[src/rtl/gfx_blend_pkg.sv]
// ---------------------------------------------------------------------------
// gfx_blend_pkg
// Shared types and helpers for the per-pixel blend stage.
//   blend_mode_e  : PASS, SRC_OVER, ADD_SAT, MUL (matches blend_mode_i encoding)
//   blend_state_e : transaction FSM states
//   blend_alpha() : effective alpha a' on AW+1 bits (supports AW up to 16)
// ---------------------------------------------------------------------------
package gfx_blend_pkg;

   typedef enum logic [1:0] {
      PASS     = 2'd0,
      SRC_OVER = 2'd1,
      ADD_SAT  = 2'd2,
      MUL      = 2'd3
   } blend_mode_e;

   typedef enum logic [2:0] {
      IDLE  = 3'd0,
      ALPHA = 3'd1,
      READ  = 3'd2,
      BLEND = 3'd3,
      WRITE = 3'd4,
      DONE  = 3'd5
   } blend_state_e;

   // a = (alpha*global)>>aw, a' = a + a[aw-1]. The truncating product can
   // never reach 2^aw, so full-scale alpha times full-scale global is
   // mapped explicitly to 2^aw to make fully opaque fragments detectable.
   function automatic logic [16:0] blend_alpha(input logic [15:0] alpha,
                                               input logic [15:0] global_alpha,
                                               input int unsigned aw);
      logic [31:0] max_v;
      logic [31:0] prod_v;
      logic [31:0] a_v;
      max_v  = (32'd1 << aw) - 32'd1;
      prod_v = 32'(alpha) * 32'(global_alpha);
      a_v    = prod_v >> aw;
      if ((32'(alpha) == max_v) && (32'(global_alpha) == max_v)) begin
         return 17'(32'd1 << aw);
      end else begin
         return 17'(a_v + ((a_v >> (aw - 32'd1)) & 32'd1));
      end
   endfunction

endpackage

[src/rtl/gfx_blend_channel.sv]
// ---------------------------------------------------------------------------
// gfx_blend_channel
// Combinational arithmetic for one colour channel, all blend modes.
//   mode   in  blend mode
//   alpha  in  effective alpha a' (AW+1 bits, 0..2^AW)
//   width  in  channel width w (already clamped to CW)
//   mask   in  2^w-1
//   src    in  source field, dst in destination field (both masked)
//   result out blended field, masked to w bits
// ---------------------------------------------------------------------------
module gfx_blend_channel
   import gfx_blend_pkg::*;
#(
   parameter int CW = 10,
   parameter int AW = 8
) (
   input  blend_mode_e     mode,
   input  logic [AW:0]     alpha,
   input  logic [3:0]      width,
   input  logic [CW-1:0]   mask,
   input  logic [CW-1:0]   src,
   input  logic [CW-1:0]   dst,
   output logic [CW-1:0]   result
);

   localparam int PW = CW + AW + 2;
   localparam int MW = 2 * CW + 1;
   localparam logic [AW:0] ALPHA_FULL = {1'b1, {AW{1'b0}}};

   logic [PW-1:0] sa_s;
   logic [PW-1:0] over_s;
   logic [PW-1:0] add_s;
   logic [CW-1:0] add_sat_s;
   logic [AW:0]   inv_alpha_s;
   logic [CW-1:0] dst_sh_s;
   logic          d_msb_s;
   logic [CW:0]   d_rnd_s;
   logic [MW-1:0] mul_s;
   logic [CW-1:0] res_s;

   // Per-mode arithmetic and mode select
   always_comb begin
      sa_s        = PW'(src) * PW'(alpha);
      inv_alpha_s = ALPHA_FULL - alpha;
      over_s      = (sa_s + PW'(dst) * PW'(inv_alpha_s)) >> AW;
      add_s       = PW'(dst) + (sa_s >> AW);
      if (add_s > PW'(mask)) begin
         add_sat_s = mask;
      end else begin
         add_sat_s = add_s[CW-1:0];
      end
      // d + d[w-1] lets a full-scale destination act as 2^w in the product
      dst_sh_s = (width == 4'd0) ? {CW{1'b0}} : (dst >> (width - 4'd1));
      d_msb_s  = dst_sh_s[0];
      d_rnd_s  = {1'b0, dst} + {{CW{1'b0}}, d_msb_s};
      mul_s    = (MW'(src) * MW'(d_rnd_s)) >> width;
      case (mode)
         SRC_OVER: res_s = over_s[CW-1:0];
         ADD_SAT:  res_s = add_sat_s;
         MUL:      res_s = mul_s[CW-1:0];
         default:  res_s = src;
      endcase
      result = res_s & mask;
   end

endmodule

[src/rtl/gfx_blend_unit.sv]
// ---------------------------------------------------------------------------
// gfx_blend_unit
// Per-pixel blend stage between fragment processor and renderer. Latches a
// fragment in IDLE, optionally reads the target pixel, blends per channel and
// issues one write to the renderer, then pulses ack_o.
//   clk_i, rst_i (async, active-high)
//   write_i, x/y/z, pixel_color_i, alpha_i, global_alpha_i,
//   blending_enable_i, blend_mode_i, color_comp_i : fragment in
//   ack_o                                          : fragment done pulse
//   target_request_o / target_ack_i / target_color_i / wbm_busy_i : target read
//   pixel_x/y/z_o, pixel_color_o, write_o / ack_i  : renderer write
// ---------------------------------------------------------------------------
module gfx_blend_unit
   import gfx_blend_pkg::*;
#(
   parameter int point_width = 16,
   parameter int NCH         = 3,
   parameter int CW          = 10,
   parameter int AW          = 8
) (
   input  logic                          clk_i,
   input  logic                          rst_i,
   input  logic                          blending_enable_i,
   input  logic [1:0]                    blend_mode_i,
   input  logic [4*NCH-1:0]              color_comp_i,
   input  logic                          write_i,
   input  logic [point_width-1:0]        x_counter_i,
   input  logic [point_width-1:0]        y_counter_i,
   input  logic signed [point_width-1:0] z_i,
   input  logic [31:0]                   pixel_color_i,
   input  logic [AW-1:0]                 alpha_i,
   input  logic [AW-1:0]                 global_alpha_i,
   output logic                          ack_o,
   output logic                          target_request_o,
   input  logic                          target_ack_i,
   input  logic [31:0]                   target_color_i,
   input  logic                          wbm_busy_i,
   output logic [point_width-1:0]        pixel_x_o,
   output logic [point_width-1:0]        pixel_y_o,
   output logic signed [point_width-1:0] pixel_z_o,
   output logic [31:0]                   pixel_color_o,
   output logic                          write_o,
   input  logic                          ack_i
);

   localparam int SW = 6;
   localparam logic [AW:0] ALPHA_FULL = {1'b1, {AW{1'b0}}};

   blend_state_e  state_r, state_s;
   blend_mode_e   mode_r;
   logic [31:0]   src_r, dst_r, blend_s;
   logic [AW-1:0] alpha_r, global_r;
   logic [AW:0]   alpha_eff_r, alpha_eff_s;
   logic          write_s, ack_s, req_s;
   logic          pass_s, opaque_s, clear_s, tack_s;
   logic [3:0]    width_r [NCH];
   logic [3:0]    width_s [NCH];
   logic [CW-1:0] mask_r  [NCH];
   logic [CW-1:0] mask_s  [NCH];
   logic [SW-1:0] shift_r [NCH];
   logic [SW-1:0] shift_s [NCH];
   logic [SW-1:0] shift_acc_s;
   logic [CW-1:0] src_field_s [NCH];
   logic [CW-1:0] dst_field_s [NCH];
   logic [CW-1:0] res_s       [NCH];

   assign pass_s      = !blending_enable_i || (blend_mode_i == 2'd0);
   assign alpha_eff_s = (AW+1)'(blend_alpha(16'(alpha_r), 16'(global_r), AW));
   assign opaque_s    = (mode_r == SRC_OVER) && (alpha_eff_s == ALPHA_FULL);
   assign clear_s     = (mode_r == SRC_OVER) && (alpha_eff_s == {(AW+1){1'b0}});
   assign tack_s      = target_request_o && target_ack_i;

   // Channel width clamp, mask and bit offset from the component nibbles
   always_comb begin
      shift_acc_s = {SW{1'b0}};
      for (int k = 0; k < NCH; k++) begin
         if (color_comp_i[4*k +: 4] > 4'(CW)) begin
            width_s[k] = 4'(CW);
         end else begin
            width_s[k] = color_comp_i[4*k +: 4];
         end
         mask_s[k]   = CW'((32'd1 << width_s[k]) - 32'd1);
         shift_s[k]  = shift_acc_s;
         shift_acc_s = shift_acc_s + SW'(width_s[k]);
      end
   end

   for (genvar k = 0; k < NCH; k++) begin : g_ch
      assign src_field_s[k] = CW'(src_r >> shift_r[k]) & mask_r[k];
      assign dst_field_s[k] = CW'(dst_r >> shift_r[k]) & mask_r[k];
      gfx_blend_channel #(.CW(CW), .AW(AW)) u_ch (
         .mode   (mode_r),
         .alpha  (alpha_eff_r),
         .width  (width_r[k]),
         .mask   (mask_r[k]),
         .src    (src_field_s[k]),
         .dst    (dst_field_s[k]),
         .result (res_s[k])
      );
   end

   // Reassemble channel results; bits above the last channel stay zero
   always_comb begin
      blend_s = 32'd0;
      for (int k = 0; k < NCH; k++) begin
         blend_s = blend_s | (32'(res_s[k]) << shift_r[k]);
      end
   end

   // Next state and next handshake outputs
   always_comb begin
      state_s = state_r;
      write_s = write_o;
      ack_s   = 1'b0;
      req_s   = target_request_o;
      case (state_r)
         IDLE: begin
            if (write_i) begin
               state_s = pass_s ? WRITE : ALPHA;
            end else begin
               state_s = IDLE;
            end
         end
         ALPHA: begin
            if (opaque_s) begin
               state_s = WRITE;
            end else if (clear_s) begin
               state_s = DONE;
            end else begin
               state_s = READ;
            end
         end
         READ: begin
            if (tack_s) begin
               req_s   = 1'b0;
               state_s = BLEND;
            end else begin
               req_s   = !wbm_busy_i || target_request_o;
               state_s = READ;
            end
         end
         BLEND: state_s = WRITE;
         WRITE: begin
            if (write_o && ack_i) begin
               write_s = 1'b0;
               state_s = DONE;
            end else begin
               write_s = 1'b1;
               state_s = WRITE;
            end
         end
         DONE: begin
            ack_s   = 1'b1;
            state_s = IDLE;
         end
         default: begin
            state_s = IDLE;
            write_s = 1'b0;
            req_s   = 1'b0;
         end
      endcase
   end

   // State register and handshake outputs
   always_ff @(posedge clk_i or posedge rst_i) begin
      if (rst_i) begin
         state_r          <= IDLE;
         write_o          <= 1'b0;
         ack_o            <= 1'b0;
         target_request_o <= 1'b0;
      end else begin
         state_r          <= state_s;
         write_o          <= write_s;
         ack_o            <= ack_s;
         target_request_o <= req_s;
      end
   end

   // Fragment latch and colour datapath
   always_ff @(posedge clk_i or posedge rst_i) begin
      if (rst_i) begin
         mode_r        <= PASS;
         src_r         <= 32'd0;
         dst_r         <= 32'd0;
         alpha_r       <= {AW{1'b0}};
         global_r      <= {AW{1'b0}};
         alpha_eff_r   <= {(AW+1){1'b0}};
         pixel_x_o     <= {point_width{1'b0}};
         pixel_y_o     <= {point_width{1'b0}};
         pixel_z_o     <= {point_width{1'b0}};
         pixel_color_o <= 32'd0;
         for (int k = 0; k < NCH; k++) begin
            width_r[k] <= 4'd0;
            mask_r[k]  <= {CW{1'b0}};
            shift_r[k] <= {SW{1'b0}};
         end
      end else begin
         case (state_r)
            IDLE: begin
               if (write_i) begin
                  mode_r    <= pass_s ? PASS : blend_mode_e'(blend_mode_i);
                  src_r     <= pixel_color_i;
                  alpha_r   <= alpha_i;
                  global_r  <= global_alpha_i;
                  pixel_x_o <= x_counter_i;
                  pixel_y_o <= y_counter_i;
                  pixel_z_o <= z_i;
                  for (int k = 0; k < NCH; k++) begin
                     width_r[k] <= width_s[k];
                     mask_r[k]  <= mask_s[k];
                     shift_r[k] <= shift_s[k];
                  end
                  if (pass_s) begin
                     pixel_color_o <= pixel_color_i;
                  end
               end
            end
            ALPHA: begin
               alpha_eff_r <= alpha_eff_s;
               if (opaque_s) begin
                  pixel_color_o <= src_r;
               end
            end
            READ: begin
               if (tack_s) begin
                  dst_r <= target_color_i;
               end
            end
            BLEND: pixel_color_o <= blend_s;
            default: ;
         endcase
      end
   end

endmodule

[config.mk]
export PLATFORM = ihp-sg13g2
export DESIGN_NAME = gfx_blend_unit
export DESIGN_NICKNAME = d
export VERILOG_FILES = /design/src/rtl/gfx_blend_pkg.sv /design/src/rtl/gfx_blend_channel.sv /design/src/rtl/gfx_blend_unit.sv
export SDC_FILE = /design/constraint.sdc
export NUM_CORES = 2
export LEC_CHECK = 0
export ABC_AREA = 0
export BUFFER_PORTS_ARGS = -buffer_cell sg13g2_buf_4
export CAP_MARGIN = 25
export CORE_MARGIN = 18
export CORE_UTILIZATION = 65
export DETAILED_ROUTE_END_ITERATION = 7
export HOLD_SLACK_MARGIN = 0.08
export MAX_ROUTING_LAYER = Metal4
export PLACE_DENSITY = 0.86
export SYNTH_ARGS = -nofsm -noshare
export SYNTH_HDL_FRONTEND = slang
export SYNTH_SLANG_ARGS = --single-unit
[constraint.sdc]
create_clock -name clk_i -period 12.4 [get_ports clk_i]
set_input_delay 1.86 -clock clk_i [delete_from_list [all_inputs] [get_ports clk_i]]
set_output_delay 1.86 -clock clk_i [all_outputs]
set_load 0.01 [all_outputs]
==> After elaboration in Yosys (flattened, before gate mapping) <==
Index checks and enable logic that the tools add are counted.
{ "word_totals": {"wordCells": 146, "input_bits": 149, "out_inout_bits": 83, "regBits": 225} }
{ "op_classes": {"n_bitwise": 11, "n_eq_ne": 14, "mul": 10, "n_shift": 15, "muxes": 30, "addsub": 18, "reduce_logical": 21, "magnitude_cmp": 6} }
{ "ops": {"columns": ["operator", "n"], "rows": [
  ["32-bit 2-to-1 mux", 3],
  ["32-bit one-hot mux with 3 select lines", 1],
  ["10-bit AND", 9],
  ["10-bit one-hot mux with 3 select lines", 3],
  ["32-bit by 4-bit >> shifter with 10-bit output", 2],
  ["32-bit by 6-bit >> shifter with 10-bit output", 2],
  ["10-bit by 11-bit multiplier with 21-bit output", 3],
  ["21-bit by 4-bit >> shifter with 10-bit output", 3],
  ["20-bit by 10-bit > comparator with 1-bit output", 3],
  ["10-bit by 9-bit multiplier with 19-bit output", 3],
  ["18-bit adder", 3],
  ["10-bit by 9-bit multiplier with 18-bit output", 3],
  ["10-bit by 11-bit adder with 12-bit output", 3],
  ["10-bit by 1-bit adder with 11-bit output", 3],
  ["10-bit by 32-bit bitwise OR with 32-bit output", 1],
  ["32-bit bitwise OR", 1],
  ["10-bit by 4-bit << shifter with 32-bit output", 1],
  ["10-bit by 6-bit << shifter with 32-bit output", 1],
  ["10-bit 2-to-1 mux", 3],
  ["1-bit by 4-bit << shifter with 10-bit output (first input constant)", 3],
  ["10-bit by 4-bit >> shifter with 1-bit output", 3],
  ["10-bit by 1-bit subtractor with 10-bit output (second input constant)", 3],
  ["8-bit equality test (second input constant)", 2],
  ["8-bit by 8-bit multiplier with 16-bit output", 1],
  ["other kinds (30)", 62]
]} }

==> Longest topological paths before layout <==
{ "logic_depth": {"word_depth": 13, "ltp_mapped": 56, "mapped_depth_nobuf": 34} }

==> Hierarchy <==
From an unflattened synthesis, not the netlist that was laid out.
{ "hier_totals": {"hier_cells": 12018, "hier_area_um2": 133330.7} }
{ "modules_own_cells": {"columns": ["mod", "seq_area_each_um2", "instances", "area_each_um2", "cells_each"], "rows": [
  ["gfx_blend_channel", 0.0, 3, 33787.8, 3336],
  ["gfx_blend_unit", 10826.5, 1, 31967.5, 2010]
]} }

==> Least setup slack after synthesis <==
Ideal clock, no wire load.
{ "synth_timing": {"path_kind": "flip-flop to flip-flop", "startpoint": "reg shift_r[1] (netlist name)", "endpoint": "reg pixel_color_o[23]", "path_buffers": 16, "t_arrival_ps": 5596, "slack_ps": 6668, "stages_incl_launch_ff": 51, "period_less_slack_ps": 5732, "setup_ps": 136, "t_required_ps": 12264, "path_cell_list": "dfrbpq_1 > buf_8 > buf_8 > mux2_1 > buf_4 > mux4_1 > mux4_1 > buf_4 > and2_1 > buf_8 > and2_1 > a221oi_1 > buf_2 > or4_1 > buf_4 > a221oi_1 > buf_8 > buf_4 > [15 not listed] > buf_8 > o21ai_1 > buf_4 > a21oi_2 > or2_1 > buf_2 > mux2_1 > a221oi_1 > nand3b_1 > o21ai_1 > buf_2 > mux2_1 > buf_8 > mux2_1 > mux2_1 > buf_4 > a221oi_1 > a221oi_1"} }
{ "synth_between": {"elab_chain_cells": 12, "elab_cells_between_ends": 20, "cone_classes": "add/sub (3); mul (3); order compare (1); shift (5); mux (4); bitwise (4)"} }
{ "synth_lines": {"columns": ["element", "line", "text"], "rows": [
  ["start, declared", "gfx_blend_unit.sv:60", "logic [SW-1:0] shift_r [NCH];"],
  ["start signal, assigned by index", "gfx_blend_unit.sv:195", "shift_r[k] <= {SW{1'b0}};"],
  ["start signal, assigned by index", "gfx_blend_unit.sv:211", "shift_r[k] <= shift_s[k];"],
  ["32-bit by 6-bit >> shifter with 10-bit output", "gfx_blend_unit.sv:90", "assign dst_field_s[k] = CW'(dst_r >> shift_r[k]) & mask_r[k];"],
  ["10-bit AND", "gfx_blend_unit.sv:90", null],
  ["10-bit by 4-bit >> shifter with 1-bit output", "gfx_blend_channel.sv:53", "dst_sh_s = (width == 4'd0) ? {CW{1'b0}} : (dst >> (width - 4'd1));"],
  ["1-bit 2-to-1 mux", "gfx_blend_channel.sv:53", null],
  ["10-bit by 1-bit adder with 11-bit output", "gfx_blend_channel.sv:55", "d_rnd_s = {1'b0, dst} + {{CW{1'b0}}, d_msb_s};"],
  ["10-bit by 11-bit multiplier with 21-bit output", "gfx_blend_channel.sv:56", "mul_s = (MW'(src) * MW'(d_rnd_s)) >> width;"],
  ["21-bit by 4-bit >> shifter with 10-bit output", "gfx_blend_channel.sv:56", null],
  ["10-bit one-hot mux with 3 select lines", "gfx_blend_channel.sv:57", "case (mode)"],
  ["10-bit AND", "gfx_blend_channel.sv:63", "result = res_s & mask;"],
  ["10-bit by 6-bit << shifter with 32-bit output *", "gfx_blend_unit.sv:106", "blend_s = blend_s | (32'(res_s[k]) << shift_r[k]);"],
  ["32-bit bitwise OR *", "gfx_blend_unit.sv:106", null],
  ["32-bit one-hot mux with 3 select lines *", "gfx_blend_unit.sv:198", "case (state_r)"],
  ["end signal, assigned", "gfx_blend_unit.sv:214", "pixel_color_o <= pixel_color_i;"],
  ["end signal, assigned", "gfx_blend_unit.sv:221", "pixel_color_o <= src_r;"],
  ["end signal, assigned", "gfx_blend_unit.sv:229", "BLEND: pixel_color_o <= blend_s;"],
  ["end, declared", "gfx_blend_unit.sv:41", "output logic [31:0] pixel_color_o,"]
]} }
Every way passes the cells marked *; elsewhere a longest branch is shown, timed or not.
A chain may end at the register's enable or synchronous reset.

==> Final worst setup path <==
{ "layout_timing": {"startpoint": "reg width_r[8] (netlist name)", "endpoint": "reg pixel_color_o[11]"} }
{ "layout_between": {"elab_chain_cells": 13, "elab_cells_between_ends": 21, "cone_classes": "add/sub (3); mul (3); order compare (1); shift (5); mux (4); bitwise (5)"} }
{ "layout_lines": {"columns": ["element", "line", "text"], "rows": [
  ["start, declared", "gfx_blend_unit.sv:56", "logic [3:0] width_r [NCH];"],
  ["start signal, assigned by index", "gfx_blend_unit.sv:209", "width_r[k] <= width_s[k];"],
  ["32-bit by 4-bit >> shifter with 10-bit output", null, null],
  ["10-bit AND", null, null],
  ["10-bit by 4-bit >> shifter with 1-bit output", null, null],
  ["1-bit 2-to-1 mux", null, null],
  ["10-bit by 1-bit adder with 11-bit output", null, null],
  ["10-bit by 11-bit multiplier with 21-bit output", null, null],
  ["21-bit by 4-bit >> shifter with 10-bit output", null, null],
  ["10-bit one-hot mux with 3 select lines", null, null],
  ["10-bit AND", null, null],
  ["10-bit by 4-bit << shifter with 32-bit output *", null, null],
  ["10-bit by 32-bit bitwise OR with 32-bit output *", "gfx_blend_unit.sv:106", null],
  ["32-bit bitwise OR *", "gfx_blend_unit.sv:106", null],
  ["32-bit one-hot mux with 3 select lines *", "gfx_blend_unit.sv:198", null]
]} }
Marks and branches as above.

==> qor.csv <==
metric,value,unit
status,completed,
vias,94400,
max_freq,0.107,GHz
drive_above_1_share,3.00,%
root_buffer,buf_16,
portBuffers,231,
cts_hold_buffers,0,
hold_path_end,pixel_color_o[24],
wl,404,mm
period_minus_slack,9.31,ns
fanout_violations,0,
ys_top_cells_by_area,"xnor2_1, dfrbpq_1, o21ai_1",
grt_pass1_wl,600,mm
syn_area,137000,um2
initial_utilization,65.3,%
synth-simple-area-share,32.8,%
drt-pass1-iter-count,5,
path_buf_inv,7,
numCtsBuffers,33,
die_area,245000,um2
avgSynthCellArea,11.0,um2
num_io_pins,232,
cts_tree,built,
r2r_end,pixel_color_o[11],
hold_depth,2,
timing.setup.tns,0,ns
rrSetupSlack,3.09,ns
cp_max_fo,8,
netlist_instances,12500,
first_global_vias,82600,
finish.utilization,62.1,%
crit_top_cell,buf_1,
cp-start-kind,flop,
synth-seq-cells,221,
core,210000,um2
postLayoutCellArea,130000,um2
dieWidth,495,um
ys_seq_area_share,7.90,%
grt_max_degree,9,
ff2ff_path_depth,39,
clk_latency,0.26,ns
ctsResizeCount,0,
cp.arrival,9.43,ns
relSlewSlack,59.1,%
place.detailed.hpwl,334,mm
place_area,129000,um2
worstHoldStart,pixel_color_o[24],
post_drt_via_cell_ratio,8.04,
htreeDepth,2,
synth-xor-area-share,14.5,%
fin_nets,11900,
period_share,75.1,%
antenna_found_initial,0,
synth.most_common_cell,nand2_1,
synth_commonest_cells,"nand2_1, buf_1, o21ai_1, nor2_1, xnor2_1",
rows,121,
maxCapViolations,0,
rsz0062_at_grt,false,
synth_mux_area_share,7.80,%
nFillCells,11300,
critPathTopFamily,compound AO/OA/AOI/OAI gates,
synth_comb_area_leader,simple AND/OR/NAND/NOR gates,
yosysTopAreaCell,xnor2_1,
synth_fp_nets,12600,
postCtsSetupRepairBufs,0,
diodes,0,
area_growth,-4.94,%
r2r_start,width_r[8],
setup_viol,0,
final_antenna_net_count,0,
clockBufferDepth,3,
worstMarginPinSlew,1.03,ns
synth_warnings,1,
ys_types,41,
path_class,reg2reg,
grt_overflow,0,
n_tap_cell,0,
path_clk_slew,0.03,ns
synth_compound_area_share,22.5,%
multi_input_area,106000,um2
place.gp.congestion,0.908,
hold_path.class,reg2reg,
route.detailed.drc,0,
seq_area,10800,um2
cts_sinks,221,
wl_per_cell,34.4,um
yosys_most_used_dff,dfrbpq_1,
cp_slowest_cell,nor4_1,
die_y,495,um
post-synth-top-area-fraction,11.1,%
grt_usage,27.8,%
required,12.53,ns
skew,0.0105,ns
hold_viol,0,
max_stage_delay,0.64,ns
cp-end-kind,flop,
drt_iter0_drc,13400,
maxSlewViolCount,0,
-- through the flow --
step | hold slack (ns) | setup slack, ns | instances
after floorplan | 0.288 | 6.59 | 12500
after global placement | 0.290 | 4.12 | 11700
after detailed placement | 0.291 | 3.73 | 11700
after CTS | 0.304 | 3.65 | 11700
after global routing | 0.312 | 2.76 | 11700
final | 0.311 | 3.09 | 11700
-- how the worst max path moves through the flow --
stage | startpoint | end | slack, ns | cells after the start
global placement | width_r[8] | pixel_color_o[9] | 4.12 | 40
CTS | width_r[8] | pixel_color_o[10] | 3.65 | 42
global route | width_r[8] | pixel_color_o[10] | 2.76 | 42
finish | width_r[8] | pixel_color_o[11] | 3.09 | 39
floorplan | rst_i | ack_o | 6.59 | 1
detailed placement | width_r[8] | pixel_color_o[11] | 3.73 | 40
-- worst reg2reg max path: cells and delay by family, from the launching register on --
kind                   cells  stage delay (ns)
AND/OR/NAND/NOR            8             1.58
XOR/XNOR                   4             0.98
multiplexers               4             0.88
buffers and inverters      7             1.57
flip-flops                 1             0.22
AO/OA/AOI/OAI             16             3.93
-- state kept, by name, indices dropped and copies added, names as in the netlist --
signal            flops
global_r              8
target_request_o      1
alpha_eff_r           9
shift_r               5
pixel_x_o            16
mode_r                2
width_r               9
pixel_z_o            16
pixel_color_o        32
mask_r               30
src_r                32
alpha_r               8
pixel_y_o            16
write_o               1
ack_o                 1
state_r               3
dst_r                32
-- cells by family after synthesis --
kind of cell	Yosys count
xor+xnor	1365
flops	221
compound gates	2992
buf+inv	2236
simple gates	5176
mux	506
-- cell usage in the layout (no fill, tap or decap), types with 325 or more instances in the layout --
master	count
nand2_1	1409
o21ai_1	1154
nor2_1	1150
xnor2_1	1051
buf_1	952
a21oi_1	844
nand3_1	574
mux2_1	426
nor3_1	382
a221oi_1	327
a21o_1	325
-- per-layer routing --
layer	global-route usage (%)	routed length, um	up-vias
Metal1	-	-	41200
Metal2	46.5	152000	42800
Metal3	32.2	180000	10400
Metal4	3.70	71900	0
Metal5	-	0	-
-- final cells by class --
type	instances	area share, %
multi-input cells	10000	81.6
repair buffers	1183	7.88
clock buffers	34	1.17
flip-flops and latches	221	8.31
inverters	257	1.08
Power is left out: the tool's default activity adds up to more than one toggle a clock period on the data nets, which glitch-free logic cannot reach.
